--- config.mk ---
export PLATFORM = asap7
export DESIGN_NAME = cond_branch_seq_flat
export DESIGN_NICKNAME = d
export VERILOG_FILES = /design/src/rtl/cond_branch_seq_pkg.sv /design/src/rtl/cond_branch_seq_if.sv /design/src/rtl/cond_branch_seq_sat_counter8.sv /design/src/rtl/cond_branch_seq.sv /design/src/flat_wrapper.sv
export SDC_FILE = /design/constraint.sdc
export NUM_CORES = 1
export LEC_CHECK = 0
export CORE_UTILIZATION = 31
export CORNER = BC
export CTS_CLUSTER_SIZE = 20
export DETAILED_ROUTE_END_ITERATION = 8
export DONT_BUFFER_PORTS = 1
export GPL_TIMING_DRIVEN = 0
export PLACE_DENSITY = 0.6
export SYNTH_ARGS = -nofsm -noshare
export SYNTH_HDL_FRONTEND = slang
export SYNTH_SLANG_ARGS = --single-unit
--- constraint.sdc ---
# times in ps, capacitances in fF
create_clock -name clk -period 158 [get_ports clk]
set_input_delay 15.8 -clock clk [delete_from_list [all_inputs] [get_ports clk]]
set_output_delay 15.8 -clock clk [all_outputs]
set_load 2 [all_outputs]
--- src/rtl/cond_branch_seq_pkg.sv ---
// rtl/cond_branch_seq_pkg.sv - shared condition codes, sequencer states and evaluator encoding
package cond_pkg;

    typedef enum logic [2:0] {
        COND_NEVER  = 3'd0,
        COND_EQ     = 3'd1,
        COND_LT     = 3'd2,
        COND_LE     = 3'd3,
        COND_ALWAYS = 3'd4,
        COND_NE     = 3'd5,
        COND_GE     = 3'd6,
        COND_GT     = 3'd7
    } cond_t;

    typedef enum logic {
        IDLE = 1'b0,
        EVAL = 1'b1
    } seq_state_t;

    localparam int DEFAULT_PC_STEP = 4;

    // Evaluator Condition input is a full byte; only the low three bits carry the code.
    function automatic logic [7:0] cond_to_code(input logic [2:0] c);
        return {5'b00000, c};
    endfunction

endpackage

--- src/rtl/cond_branch_seq_if.sv ---
// rtl/cond_branch_seq_if.sv - decode-to-sequencer instruction handshake
interface cond_branch_seq_if #(
    parameter int ADDR_WIDTH = 8
);
    logic                  instr_valid;
    logic                  instr_ready;
    logic [2:0]            instr_cond;
    logic [7:0]            instr_value;
    logic [ADDR_WIDTH-1:0] instr_target;

    modport master (
        output instr_valid, instr_cond, instr_value, instr_target,
        input  instr_ready
    );

    modport slave (
        input  instr_valid, instr_cond, instr_value, instr_target,
        output instr_ready
    );
endinterface

--- src/rtl/cond_branch_seq_sat_counter8.sv ---
// rtl/cond_branch_seq_sat_counter8.sv - 8-bit saturating up-counter with async reset
module sat_counter8 (
    input  logic       clk,
    input  logic       rst,
    input  logic       inc_i,
    output logic [7:0] count_o
);
    logic [7:0] count_q;
    logic [7:0] count_d;

    always_comb begin
        count_d = count_q;
        if (inc_i && (count_q != 8'hFF)) begin
            count_d = count_q + 8'd1;
        end
    end

    always_ff @(posedge clk or posedge rst) begin
        if (rst) begin
            count_q <= 8'd0;
        end else begin
            count_q <= count_d;
        end
    end

    assign count_o = count_q;
endmodule

--- src/rtl/cond_branch_seq.sv ---
// rtl/cond_branch_seq.sv - conditional-branch PC sequencer driving an external condition evaluator
module cond_branch_seq
    import cond_pkg::*;
#(
    parameter int ADDR_WIDTH = 8,
    parameter int RESET_PC   = 0,
    parameter int PC_STEP    = DEFAULT_PC_STEP
) (
    input  logic                  clk,
    input  logic                  rst,
    cond_branch_seq_if.slave      instr,
    output logic [7:0]            cond_code,
    output logic [7:0]            cond_value,
    input  logic                  cond_result,
    output logic [ADDR_WIDTH-1:0] pc,
    output logic                  pc_valid,
    output logic                  taken,
    output logic [7:0]            branch_count
);
    localparam logic [ADDR_WIDTH-1:0] PC_INC   = ADDR_WIDTH'(PC_STEP);
    localparam logic [ADDR_WIDTH-1:0] PC_RESET = ADDR_WIDTH'(RESET_PC);

    seq_state_t            state_q, state_d;
    logic [ADDR_WIDTH-1:0] pc_q, pc_d;
    logic [ADDR_WIDTH-1:0] target_q, target_d;
    logic [2:0]            cond_q, cond_d;
    logic [7:0]            value_q, value_d;
    logic                  pc_valid_q, pc_valid_d;
    logic                  taken_q, taken_d;
    logic                  ready;
    logic                  count_inc;

    always_comb begin
        state_d    = state_q;
        pc_d       = pc_q;
        target_d   = target_q;
        cond_d     = cond_q;
        value_d    = value_q;
        pc_valid_d = 1'b0;
        taken_d    = 1'b0;
        ready      = 1'b0;
        count_inc  = 1'b0;
        case (state_q)
            IDLE: begin
                ready = 1'b1;
                if (instr.instr_valid) begin
                    state_d  = EVAL;
                    cond_d   = instr.instr_cond;
                    value_d  = instr.instr_value;
                    target_d = instr.instr_target;
                end
            end
            EVAL: begin
                state_d    = IDLE;
                pc_d       = cond_result ? target_q : (pc_q + PC_INC);
                pc_valid_d = 1'b1;
                taken_d    = cond_result;
                count_inc  = cond_result;
                // Back to "never" so the evaluator reports 0 while idle.
                cond_d     = 3'd0;
                value_d    = 8'd0;
            end
        endcase
    end

    always_ff @(posedge clk or posedge rst) begin
        if (rst) begin
            state_q    <= IDLE;
            pc_q       <= PC_RESET;
            target_q   <= '0;
            cond_q     <= 3'd0;
            value_q    <= 8'd0;
            pc_valid_q <= 1'b0;
            taken_q    <= 1'b0;
        end else begin
            state_q    <= state_d;
            pc_q       <= pc_d;
            target_q   <= target_d;
            cond_q     <= cond_d;
            value_q    <= value_d;
            pc_valid_q <= pc_valid_d;
            taken_q    <= taken_d;
        end
    end

    sat_counter8 u_branch_count (
        .clk     (clk),
        .rst     (rst),
        .inc_i   (count_inc),
        .count_o (branch_count)
    );

    assign instr.instr_ready = ready;
    assign cond_code         = cond_to_code(cond_q);
    assign cond_value        = value_q;
    assign pc                = pc_q;
    assign pc_valid          = pc_valid_q;
    assign taken             = taken_q;
endmodule

--- src/flat_wrapper.sv ---
// flat-port wrapper written by rule: the top's interface ports become plain ports
module cond_branch_seq_flat import cond_pkg::*;
#(
    parameter int ADDR_WIDTH = 8,
    parameter int RESET_PC   = 0,
    parameter int PC_STEP    = DEFAULT_PC_STEP
)
  (clk, rst, cond_code, cond_value, cond_result, pc, pc_valid, taken, branch_count, instr_instr_valid, instr_instr_cond, instr_instr_value, instr_instr_target, instr_instr_ready);
  cond_branch_seq_if #(.ADDR_WIDTH(ADDR_WIDTH)) instr_i ();
  input  logic clk;
  input  logic rst;
  output logic [7:0] cond_code;
  output logic [7:0] cond_value;
  input  logic cond_result;
  output logic [ADDR_WIDTH-1:0] pc;
  output logic pc_valid;
  output logic taken;
  output logic [7:0] branch_count;
  input wire logic [$bits(instr_i.instr_valid)-1:0] instr_instr_valid;
  input wire logic [$bits(instr_i.instr_cond)-1:0] instr_instr_cond;
  input wire logic [$bits(instr_i.instr_value)-1:0] instr_instr_value;
  input wire logic [$bits(instr_i.instr_target)-1:0] instr_instr_target;
  output wire logic [$bits(instr_i.instr_ready)-1:0] instr_instr_ready;
  assign instr_i.instr_valid = instr_instr_valid;
  assign instr_i.instr_cond = instr_instr_cond;
  assign instr_i.instr_value = instr_instr_value;
  assign instr_i.instr_target = instr_instr_target;
  assign instr_instr_ready = instr_i.instr_ready;
  cond_branch_seq #(.ADDR_WIDTH(ADDR_WIDTH), .RESET_PC(RESET_PC), .PC_STEP(PC_STEP)) u_core (.clk(clk), .rst(rst), .instr(instr_i), .cond_code(cond_code), .cond_value(cond_value), .cond_result(cond_result), .pc(pc), .pc_valid(pc_valid), .taken(taken), .branch_count(branch_count));
endmodule
==> metrics, run 1 <==
result of the run complete, but fails checks; violated checks setup timing; most repeated cell in the gate-level netlist after synthesis DFFASRHQNx1_ASAP7_75t_R; total power of the final layout 1.13 mW; vias in the first global route 1,911; relative area change from synthesis to final layout 35.5%; per-cell routed wire length 1.50 µm; IO Count 58; critical path capture point type flip-flop; cell repeated most along the worst path BUFx6f_ASAP7_75t_R; worst path setup slack after routing -7.27 ps; row count 34; vias after detailed routing 1,941; Iter 0 DRT Violations 32; Placeable Area 85.3 µm²; Hold Crit Start instr_instr_target[4]; cell-by-cell listing of the critical path BUFx6f > INVx4 > NAND2x2 > INVx2 > BUFx6f > AND3x4 > XNOR2x1; area of the die 129 µm²; total net switching power 388 µW; Port Buffer Count 0; first-pass GRT wire length 897 µm; average cell area after synthesis 0.144 µm²; achievable frequency 6.05 GHz; library cell with the largest summed area after synthesis DFFASRHQNx1_ASAP7_75t_R; category of the critical setup timing path flip-flop to flip-flop; class of the worst hold path primary input to flip-flop; Post-DP Area 30.9 µm²; proportion of synthesized flip-flops having asynchronous set or reset 100%; Residual DRC 0; vertical die dimension 11.3 µm; CTS H-tree depth 2; Syn Inst Count 188; synthesized-area fraction occupied by and/or/nand/nor cells 17.5%; static power due to leakage 17.3 nW; sinks on the clock net 38; critical path's largest stage delay 54 ps; max cap viols 0; worst vdd ir 5710 µV; initial cell density of the core 31.7%; number of synthesized register bits 38; iteration count of the initial detailed-routing pass 2; switching portion of total power 34.4%; launch point of the worst path u_core.state_q; final clock skew 4.01 ps; required time at the endpoint of the critical path 184 ps; number of nets at the end of the flow 318; part of the power in combinational logic 36.9%; sequential share of power 41.9%; data arrival time at the worst-slack endpoint 191 ps; grt total ovfl 0; flip-flop cell with the highest count after synthesis DFFASRHQNx1_ASAP7_75t_R; compound-cell area share of the yosys netlist 17.0%; Avg Vias per Cell 5.33; top-area cell type share of the netlist area 53.3%; Distinct cells, synth 28; total count of max-transition violations in the final report 0; cell area after synthesis 27.0 µm²; horizontal die dimension 11.3 µm; Slew headroom 28.0%; startpoint kind of the worst setup timing path flip-flop; final period utilization 105%; endpoints failing setup 5; fraction of final layout cells sized beyond drive strength 1 41.9%; Inserted Clock Buffers 5; maximum number of pins on one net before global-route repair 39; CTS tree built; launching point of the worst reg2reg path u_core.state_q; finished layout cell area 36.7 µm²; Internal Dissipation 740 µW; area share of fa/ha/maj cells after synthesis 0%; final number of hold-violating endpoints 0; number of antenna-violating nets in the routed design 0; share of the yosys chip area belonging to registers 53.3%; routability congestion estimate from global placement 0.519; biggest fanout along the worst timing path 5; root buffer cell BUFx2_ASAP7_75t_R; Syn. warnings 1; Clk pin slew, worst setup/hold paths 24 ps; overall global routing resource usage 5.46%; RSZ-0062 raised after global routing yes; insertion delay to the later sink of the worst-skew pair 39 ps; Routed WL 545 µm; power density relative to cell area 30,800 nW/µm²; area share of xor/xnor cells in the synthesized design 1.24%; clock buffer depth 2; Period minus WS final 165 ps; synth top area cells DFFASRHQNx1_ASAP7_75t_R, NAND2x1_ASAP7_75t_R, OA211x2_ASAP7_75t_R, INVx1_ASAP7_75t_R, OA21x2_ASAP7_75t_R; most instantiated cells after synthesis DFFASRHQNx1_ASAP7_75t_R, INVx1_ASAP7_75t_R, NAND2x1_ASAP7_75t_R; HPWL after DPL 379 µm; Antenna Diode Count 0; actual transition at the worst max-transition pin 230 ps; largest family of logic cells by synthesized area simple AND/OR/NAND/NOR gates; highest-delay cell along the critical path DFFASRHQNx1_ASAP7_75t_R; portion of total power attributed to the clock network 21.2%
## worst paths after layout
check / to / slack [ps] / cells past startpoint
max in group asynchronous: u_core.target_q[5] / 102 / 1
hold / removal: u_core.target_q[4] / 1 / 3
hold reg to reg: u_core.pc[6] / 44 / 1
min in group asynchronous: u_core.target_q[0] / 22 / 1
setup reg to reg: u_core.u_branch_count.count_o[1] / -7 / 7
setup / recovery: u_core.u_branch_count.count_o[1] / -7 / 7
## layer usage
layer / GRT usage, % / vias to the layer above / wire (µm)
M3: 10.7 / 101 / 247
M6: 0 / 0 / 0
M5: 2.30 / 0 / 35
M2: 11.6 / 1044 / 206
M7: 0 / - / 0
M1: - / 766 / -
M4: 2.22 / 30 / 56
## power by group through the flow
stage / Sequential, mW / Combinational [mW] / Clock [mW]
2_1_floorplan: 0.493 / 0.280 / 0
3_3_place_gp: 0.502 / 0.303 / 0
3_5_place_dp: 0.503 / 0.305 / 0
4_1_cts: 0.475 / 0.401 / 0.245
5_1_grt: 0.479 / 0.440 / 0.253
6_report: 0.473 / 0.416 / 0.239
## state kept, by name, indices dropped and copies added (netlist names)
register,cells
u_core.cond_value,8
u_core.taken,1
u_core.state_q,1
u_core.pc_valid,1
u_core.u_branch_count.count_o,8
u_core.pc,8
u_core.target_q,8
u_core.cond_q,3
## cell families (layout without fill, tap and decap cells)
logic type | after synthesis | after routing
buffers and inverters | 53 | 120
AND/OR/NAND/NOR | 52 | 52
AO/OA/AOI/OAI | 41 | 41
flip-flops | 38 | 38
other | 2 | 43
XOR/XNOR | 2 | 2
## area by class of cell
cell class              count  area [µm²]
clock buffers               8       0.846
plain buffers              14        1.24
flip-flops and latches     38        14.4
well taps                  68        1.98
multi-input cells          95        9.91
inverters                  38        1.72
repair buffers             60        4.67
tie cells                  43        1.88
fillers                   452        48.6
## placed cells by master (no fill, tap or decap), types with 3 or more instances in the layout
cell / synthesis / final
OR3x1_ASAP7_75t_R: 7 / 6
TIELOx1_ASAP7_75t_R: 1 / 5
BUFx3_ASAP7_75t_R: 1 / 17
TIEHIx1_ASAP7_75t_R: 1 / 38
BUFx6f_ASAP7_75t_R: 1 / 3
AO21x1_ASAP7_75t_R: 3 / 3
NOR2x1_ASAP7_75t_R: 4 / 4
AOI21x1_ASAP7_75t_R: 5 / 5
BUFx2_ASAP7_75t_R: 13 / 59
OA211x2_ASAP7_75t_R: 14 / 14
OR4x1_ASAP7_75t_R: 4 / 4
INVx1_ASAP7_75t_R: 37 / 36
OA21x2_ASAP7_75t_R: 14 / 14
AND2x2_ASAP7_75t_R: 3 / 3
DFFASRHQNx1_ASAP7_75t_R: 38 / 38
NAND2x1_ASAP7_75t_R: 24 / 22
## critical path, delay by kind of cell, from the launching register on
family                 cells  cell delay (ps)
XOR/XNOR                   1               15
buffers and inverters      4               52
flip-flops                 1               54
AND/OR/NAND/NOR            2               29
## through the flow
step / TNS (ps) / setup WS (ps) / hold slack, ps / utilization [%] / cells
6_report: -22.0 / -7.27 / 1.22 / 43.0 / 364
5_1_grt: -42.5 / -10.4 / 0.00569 / 43.0 / 364
4_1_cts: -28.4 / -8.77 / 0.209 / 42.5 / 359
3_5_place_dp: -255 / -19.2 / 20.9 / 36.3 / 297
3_3_place_gp: -242 / -18.5 / 20.8 / 36.3 / 297
2_1_floorplan: -25.9 / -9.50 / 20.7 / - / 229
## what timing repair did
item,in CTS,in global routing
setup buffers,11,4
pin swaps,6,6
endpoints found under the hold margin,20,1
gates resized for setup,12,0
cloned,1,0
endpoints found under the setup margin,24,10
hold buffers,43,1
(Power assumes the default switching activity.)
==> inputs of run 2 (changes only) <==
--- a/config.mk
+++ b/config.mk
@@ -10,7 +10,7 @@
 export CTS_CLUSTER_SIZE = 20
 export DETAILED_ROUTE_END_ITERATION = 8
 export DONT_BUFFER_PORTS = 1
-export GPL_TIMING_DRIVEN = 0
+export GPL_TIMING_DRIVEN = 1
 export PLACE_DENSITY = 0.6
 export SYNTH_ARGS = -nofsm -noshare
 export SYNTH_HDL_FRONTEND = slang
==> run 2 against run 1 <==
Compared with the run above:
- the flow still finishes with violations (setup timing)
- critical path depth is 3 lower
- critical path type unchanged
- total power is 6.0% lower
- sequential cell count stayed put
- critical endpoint is now u_core.u_branch_count.count_o[2]
- global-route usage is 0.34 points lower
==> metrics, run 2 (synthesis gave the netlist of run 1 again) <==
launch point of the worst path u_core.u_branch_count.count_o[1]; initial cell density of the core 31.7%; per-cell routed wire length 1.44 µm; total count of max-transition violations in the final report 0; IO Count 58; area of the die 129 µm²; pre-CTS setup slack -4.65 ps; destination of the worst register-to-register timing path u_core.u_branch_count.count_o[2]; kind of cell adding the most delay to the critical path simple AND/OR/NAND/NOR gates; relative area change from synthesis to final layout 33.6%; CTS tree built; row count 34; Antenna Diode Count 0; Register-to-Register Setup Slack -5 ps; critical path's largest stage delay 45 ps; Clk pin slew, worst setup/hold paths 23 ps; Placeable Area 85.3 µm²; actual transition at the worst max-transition pin 85.1 ps; overall global routing resource usage 5.12%; class of the worst hold path primary input to asynchronous set/reset pin; maximum number of pins on one net before global-route repair 39; Routed WL 520 µm; Residual DRC 0; root buffer cell BUFx2_ASAP7_75t_R; worst path setup slack after routing -4.67 ps; HPWL after DPL 388 µm; Iter 0 DRT Violations 55; final period utilization 103%; Avg Vias per Cell 5.45; number of antenna-violating nets in the routed design 0; number of stages on the worst setup path 4; fraction of final layout cells sized beyond drive strength 1 40.3%; end of the critical path u_core.u_branch_count.count_o[2]; insertion delay to the later sink of the worst-skew pair 38 ps; static power due to leakage 16.7 nW; post-layout utilization of the core 42.4%; result of the run complete, but fails checks; critical path buffer and inverter count 0; placed cell count 302; grt total ovfl 0; Period minus WS final 163 ps; biggest fanout along the worst timing path 4; finished layout cell area 36.1 µm²; Slew headroom 73.4%; startpoint kind of the worst setup timing path flip-flop; final non-filler cell total 361; Post-DP Area 31.6 µm²; summed negative setup slack over all endpoints -6.40 ps; CTS H-tree depth 2; first-pass GRT wire length 839 µm; worst vdd ir 4810 µV; violated checks setup timing; Port Buffer Count 0; critical path capture point type flip-flop; final clock skew 2.98 ps; routability congestion estimate from global placement 0.509; launching point of the worst reg2reg path u_core.u_branch_count.count_o[1]; max cap viols 0; clock buffer depth 2; required time at the endpoint of the critical path 186 ps; power density relative to cell area 29,300 nW/µm²; Inserted Clock Buffers 5; category of the critical setup timing path flip-flop to flip-flop; RSZ-0062 raised after global routing yes; cell-by-cell listing of the critical path OR5x1 > OR3x1 > AND4x1 > XNOR2x2; vertical die dimension 11.3 µm; final number of hold-violating endpoints 0; endpoints failing setup 3; sinks on the clock net 38; highest-delay cell along the critical path DFFASRHQNx1_ASAP7_75t_R; iteration count of the initial detailed-routing pass 2; hold slack 2.67 ps; total power of the final layout 1.06 mW; vias in the first global route 1,799; highest-count cells in the layout ignoring fill and taps BUFx2_ASAP7_75t_R, DFFASRHQNx1_ASAP7_75t_R, TIEHIx1_ASAP7_75t_R, INVx1_ASAP7_75t_R, NAND2x1_ASAP7_75t_R; data arrival time at the worst-slack endpoint 190 ps; cell count of the worst reg-to-reg path 4; horizontal die dimension 11.3 µm; number of nets at the end of the flow 317; vias after detailed routing 1,966; achievable frequency 6.15 GHz; most common cell after layout, fill and taps aside BUFx2_ASAP7_75t_R
## run 2: layout make-up
class                           instances  area, µm²
Clock buffer                            6      0.539
Fill cell                             439       49.1
Inverter                               38       1.72
Multi-Input combinational cell         95       9.78
Sequential cell                        38       14.4
Tap cell                               68       1.98
Tie cell                               43       1.88
Timing Repair Buffer                   73       5.83
## run 2: how the worst min path moves through the flow
stage,endpoint,depth (start not counted)
after floorplan,u_core.target_q[2],1
after global placement,u_core.target_q[1],1
after detailed placement,u_core.target_q[7],1
after CTS,u_core.target_q[4],3
after global routing,u_core.pc[5],2
final,u_core.u_branch_count.count_o[5],3
## run 2: power breakdown
group / total (mW) / switching, mW / internal (mW)
logic: 0.416 / 0.218 / 0.198
registers: 0.463 / 0.0497 / 0.414
clock network: 0.181 / 0.110 / 0.0714
total: 1.06 / 0.377 / 0.683
## run 2: timing repair
action	in CTS	in global routing
hold buffers	42	8
resized for setup	1	2
pin swaps	3	3
setup buffers	0	3
setup endpoints to repair	5	8
endpoints found under the hold margin	61	10
## run 2: worst min-delay path: stages
cell,delay (ps)
BUFx2_ASAP7_75t_R,10
INVx1_ASAP7_75t_R,5
BUFx3_ASAP7_75t_R,37
## run 2: per-layer routing
layer / wire [µm] / share of wire [%] / vias to the layer above / global-route usage, %
M1: - / - / 761 / -
M2: 194 / 37 / 1070 / 10.7
M3: 235 / 45 / 102 / 9.65
M4: 54 / 10 / 33 / 2.41
M5: 35 / 6.7 / 0 / 2.53
M6: 0 / 0 / 0 / 0
M7: 0 / 0 / - / 0
==> inputs of run 3 (changes only) <==
--- a/config.mk
+++ b/config.mk
@@ -5,13 +5,14 @@
 export SDC_FILE = /design/constraint.sdc
 export NUM_CORES = 1
 export LEC_CHECK = 0
-export CORE_UTILIZATION = 31
+export CORE_UTILIZATION = 40
 export CORNER = BC
 export CTS_CLUSTER_SIZE = 20
 export DETAILED_ROUTE_END_ITERATION = 8
 export DONT_BUFFER_PORTS = 1
 export GPL_TIMING_DRIVEN = 1
-export PLACE_DENSITY = 0.6
+export PLACE_DENSITY = 0.7
+export REMOVE_ABC_BUFFERS = 1
 export SYNTH_ARGS = -nofsm -noshare
 export SYNTH_HDL_FRONTEND = slang
 export SYNTH_SLANG_ARGS = --single-unit
==> run 3 against run 2 <==
Compared with the run above:
- the run still ends with setup timing unresolved
- combinational power hardly changed
- critical path depth stayed put
- sequential share of layout area is 0.080 points lower
- sequential cell count stayed put
- utilization is 12 points higher
- global-route usage is 1.7 points higher
- die area is 19% lower
- worst hold slack worse by 0.36 ps
- setup slack worse by 1.0 ps
- design area is 0.20% higher
- via count hardly changed
- critical endpoint unchanged
- highest routed layer unchanged
==> metrics, run 3 (synthesis gave the netlist of run 1 again) <==
vias in the first global route 2,032; routability congestion estimate from global placement 0.570; total power of the final layout 1.14 mW; critical path buffer and inverter count 0; finished layout cell area 36.2 µm²; destination of the worst register-to-register timing path u_core.u_branch_count.count_o[2]; relative area change from synthesis to final layout 33.9%; Port Buffer Count 0; CTS tree built; horizontal die dimension 10.2 µm; highest-count cells in the layout ignoring fill and taps BUFx2_ASAP7_75t_R, DFFASRHQNx1_ASAP7_75t_R, TIEHIx1_ASAP7_75t_R, INVx1_ASAP7_75t_R, NAND2x1_ASAP7_75t_R; number of nets at the end of the flow 318; power density relative to cell area 31,400 nW/µm²; violated checks setup timing; fraction of final layout cells sized beyond drive strength 1 40.2%; achievable frequency 6.11 GHz; most common cell after layout, fill and taps aside BUFx2_ASAP7_75t_R; startpoint kind of the worst setup timing path flip-flop; kind of cell adding the most delay to the critical path simple AND/OR/NAND/NOR gates; sinks on the clock net 38; IO Count 58; Hold Crit Start cond_result; required time at the endpoint of the critical path 187 ps; vertical die dimension 10.2 µm; vias after detailed routing 1,965; final number of hold-violating endpoints 0; Routed WL 541 µm; Post-DP Area 31.4 µm²; HPWL after DPL 377 µm; max cap viols 0; insertion delay to the later sink of the worst-skew pair 39 ps; placed cell count 295; Clk pin slew, worst setup/hold paths 26 ps; class of the worst hold path primary input to flip-flop; RSZ-0062 raised after global routing yes; final clock skew 3.37 ps; Placeable Area 66.0 µm²; multi-input logic area 9.67 µm²; Inserted Clock Buffers 5; Slew headroom 83.8%; result of the run complete, but fails checks; maximum number of pins on one net before global-route repair 28; overall global routing resource usage 6.82%; worst vdd ir 6850 µV; Register-to-Register Setup Slack -6 ps; area taken by flip-flops and latches 14.4 µm²; first-pass GRT wire length 897 µm; launching point of the worst reg2reg path u_core.u_branch_count.count_o[0]; actual transition at the worst max-transition pin 51.7 ps; final period utilization 104%; per-cell routed wire length 1.52 µm; data arrival time at the worst-slack endpoint 193 ps; cell count of the worst reg-to-reg path 4; iteration count of the initial detailed-routing pass 2; cell-by-cell listing of the critical path OR5x1 > OR3x1 > AND4x1 > XNOR2x2; endpoints failing setup 3; Avg Vias per Cell 5.52; static power due to leakage 17.0 nW; worst path setup slack after routing -5.72 ps; biggest fanout along the worst timing path 4; Period minus WS final 164 ps; critical path's largest stage delay 46 ps; Filler cells 366; grt total ovfl 0; area of the die 104 µm²; number of antenna-violating nets in the routed design 0; final non-filler cell total 356; clock buffer depth 2; Iter 0 DRT Violations 63; root buffer cell BUFx2_ASAP7_75t_R; initial cell density of the core 40.9%; row count 30; Antenna Diode Count 0; category of the critical setup timing path flip-flop to flip-flop; Residual DRC 0; Hold Path End u_core.pc[6]; total count of max-transition violations in the final report 0; CTS H-tree depth 2; highest-delay cell along the critical path DFFASRHQNx1_ASAP7_75t_R; cell depth of the worst min-delay path 4; critical path capture point type flip-flop
==> run 3: where the power goes <==
part,switching (mW),total (mW),internal [mW]
registers,0.0502,0.464,0.414
logic,0.218,0.417,0.199
clock network,0.125,0.257,0.132
total,0.393,1.14,0.744
==> run 3: per-layer routing <==
layer	part of all wire [%]	vias up	wire length, µm	GRT usage (%)
M1	-	766	-	-
M2	35	1064	188	13.5
M3	49	107	263	14.3
M4	12	28	64	3.49
M5	4.6	0	25	2.04
M6	0	0	0	0
M7	0	-	0	0
==> run 3: final cells by class <==
class	instances	area share [%]
Sequential cell	38	39.8
Multi-Input combinational cell	95	26.7
Timing Repair Buffer	74	16.3
Tie cell	43	5.19
Tap cell	60	4.83
Inverter	38	4.71
Clock buffer	7	2.29
Clock inverter	1	0.201
==> run 3: worst max-delay path by stage <==
stage / to / slack (ps) / cells after the start / start
final: u_core.u_branch_count.count_o[2] / -6 / 4 / u_core.u_branch_count.count_o[0]
after global routing: u_core.u_branch_count.count_o[2] / -9 / 4 / u_core.u_branch_count.count_o[0]
after CTS: u_core.u_branch_count.count_o[2] / -7 / 4 / u_core.u_branch_count.count_o[1]
after detailed placement: u_core.u_branch_count.count_o[2] / -5 / 4 / u_core.u_branch_count.count_o[4]
after global placement: u_core.u_branch_count.count_o[2] / -3 / 4 / u_core.u_branch_count.count_o[4]
after floorplan: u_core.target_q[5] / -69 / 3 / u_core.state_q
==> run 3: repair_timing <==
item	in CTS	in global routing
pin swaps	4	3
hold buffers	51	0
setup buffers	0	2
resized for setup	0	2
endpoints found under the setup margin	4	8
endpoints found under the hold margin	35	0
==> run 3: per-stage QoR <==
stage	setup TNS, ps	utilization [%]	worst slack (ps)	hold slack (ps)
CTS	-11.6	54.5	-6.96	0.909
global placement	-2.96	47.5	-2.96	20.7
finish	-10.2	54.8	-5.72	2.31
global route	-22.0	54.8	-8.87	0.183
detailed placement	-5.90	47.5	-5.11	20.8
floorplan	-973	-	-68.5	20.7
==> run 3: worst register-to-register path, delay by kind of cell, from the launching register on <==
kind             cells  stage delay (ps)
flip-flops           1               46
AND/OR/NAND/NOR      3               88
XOR/XNOR             1               20
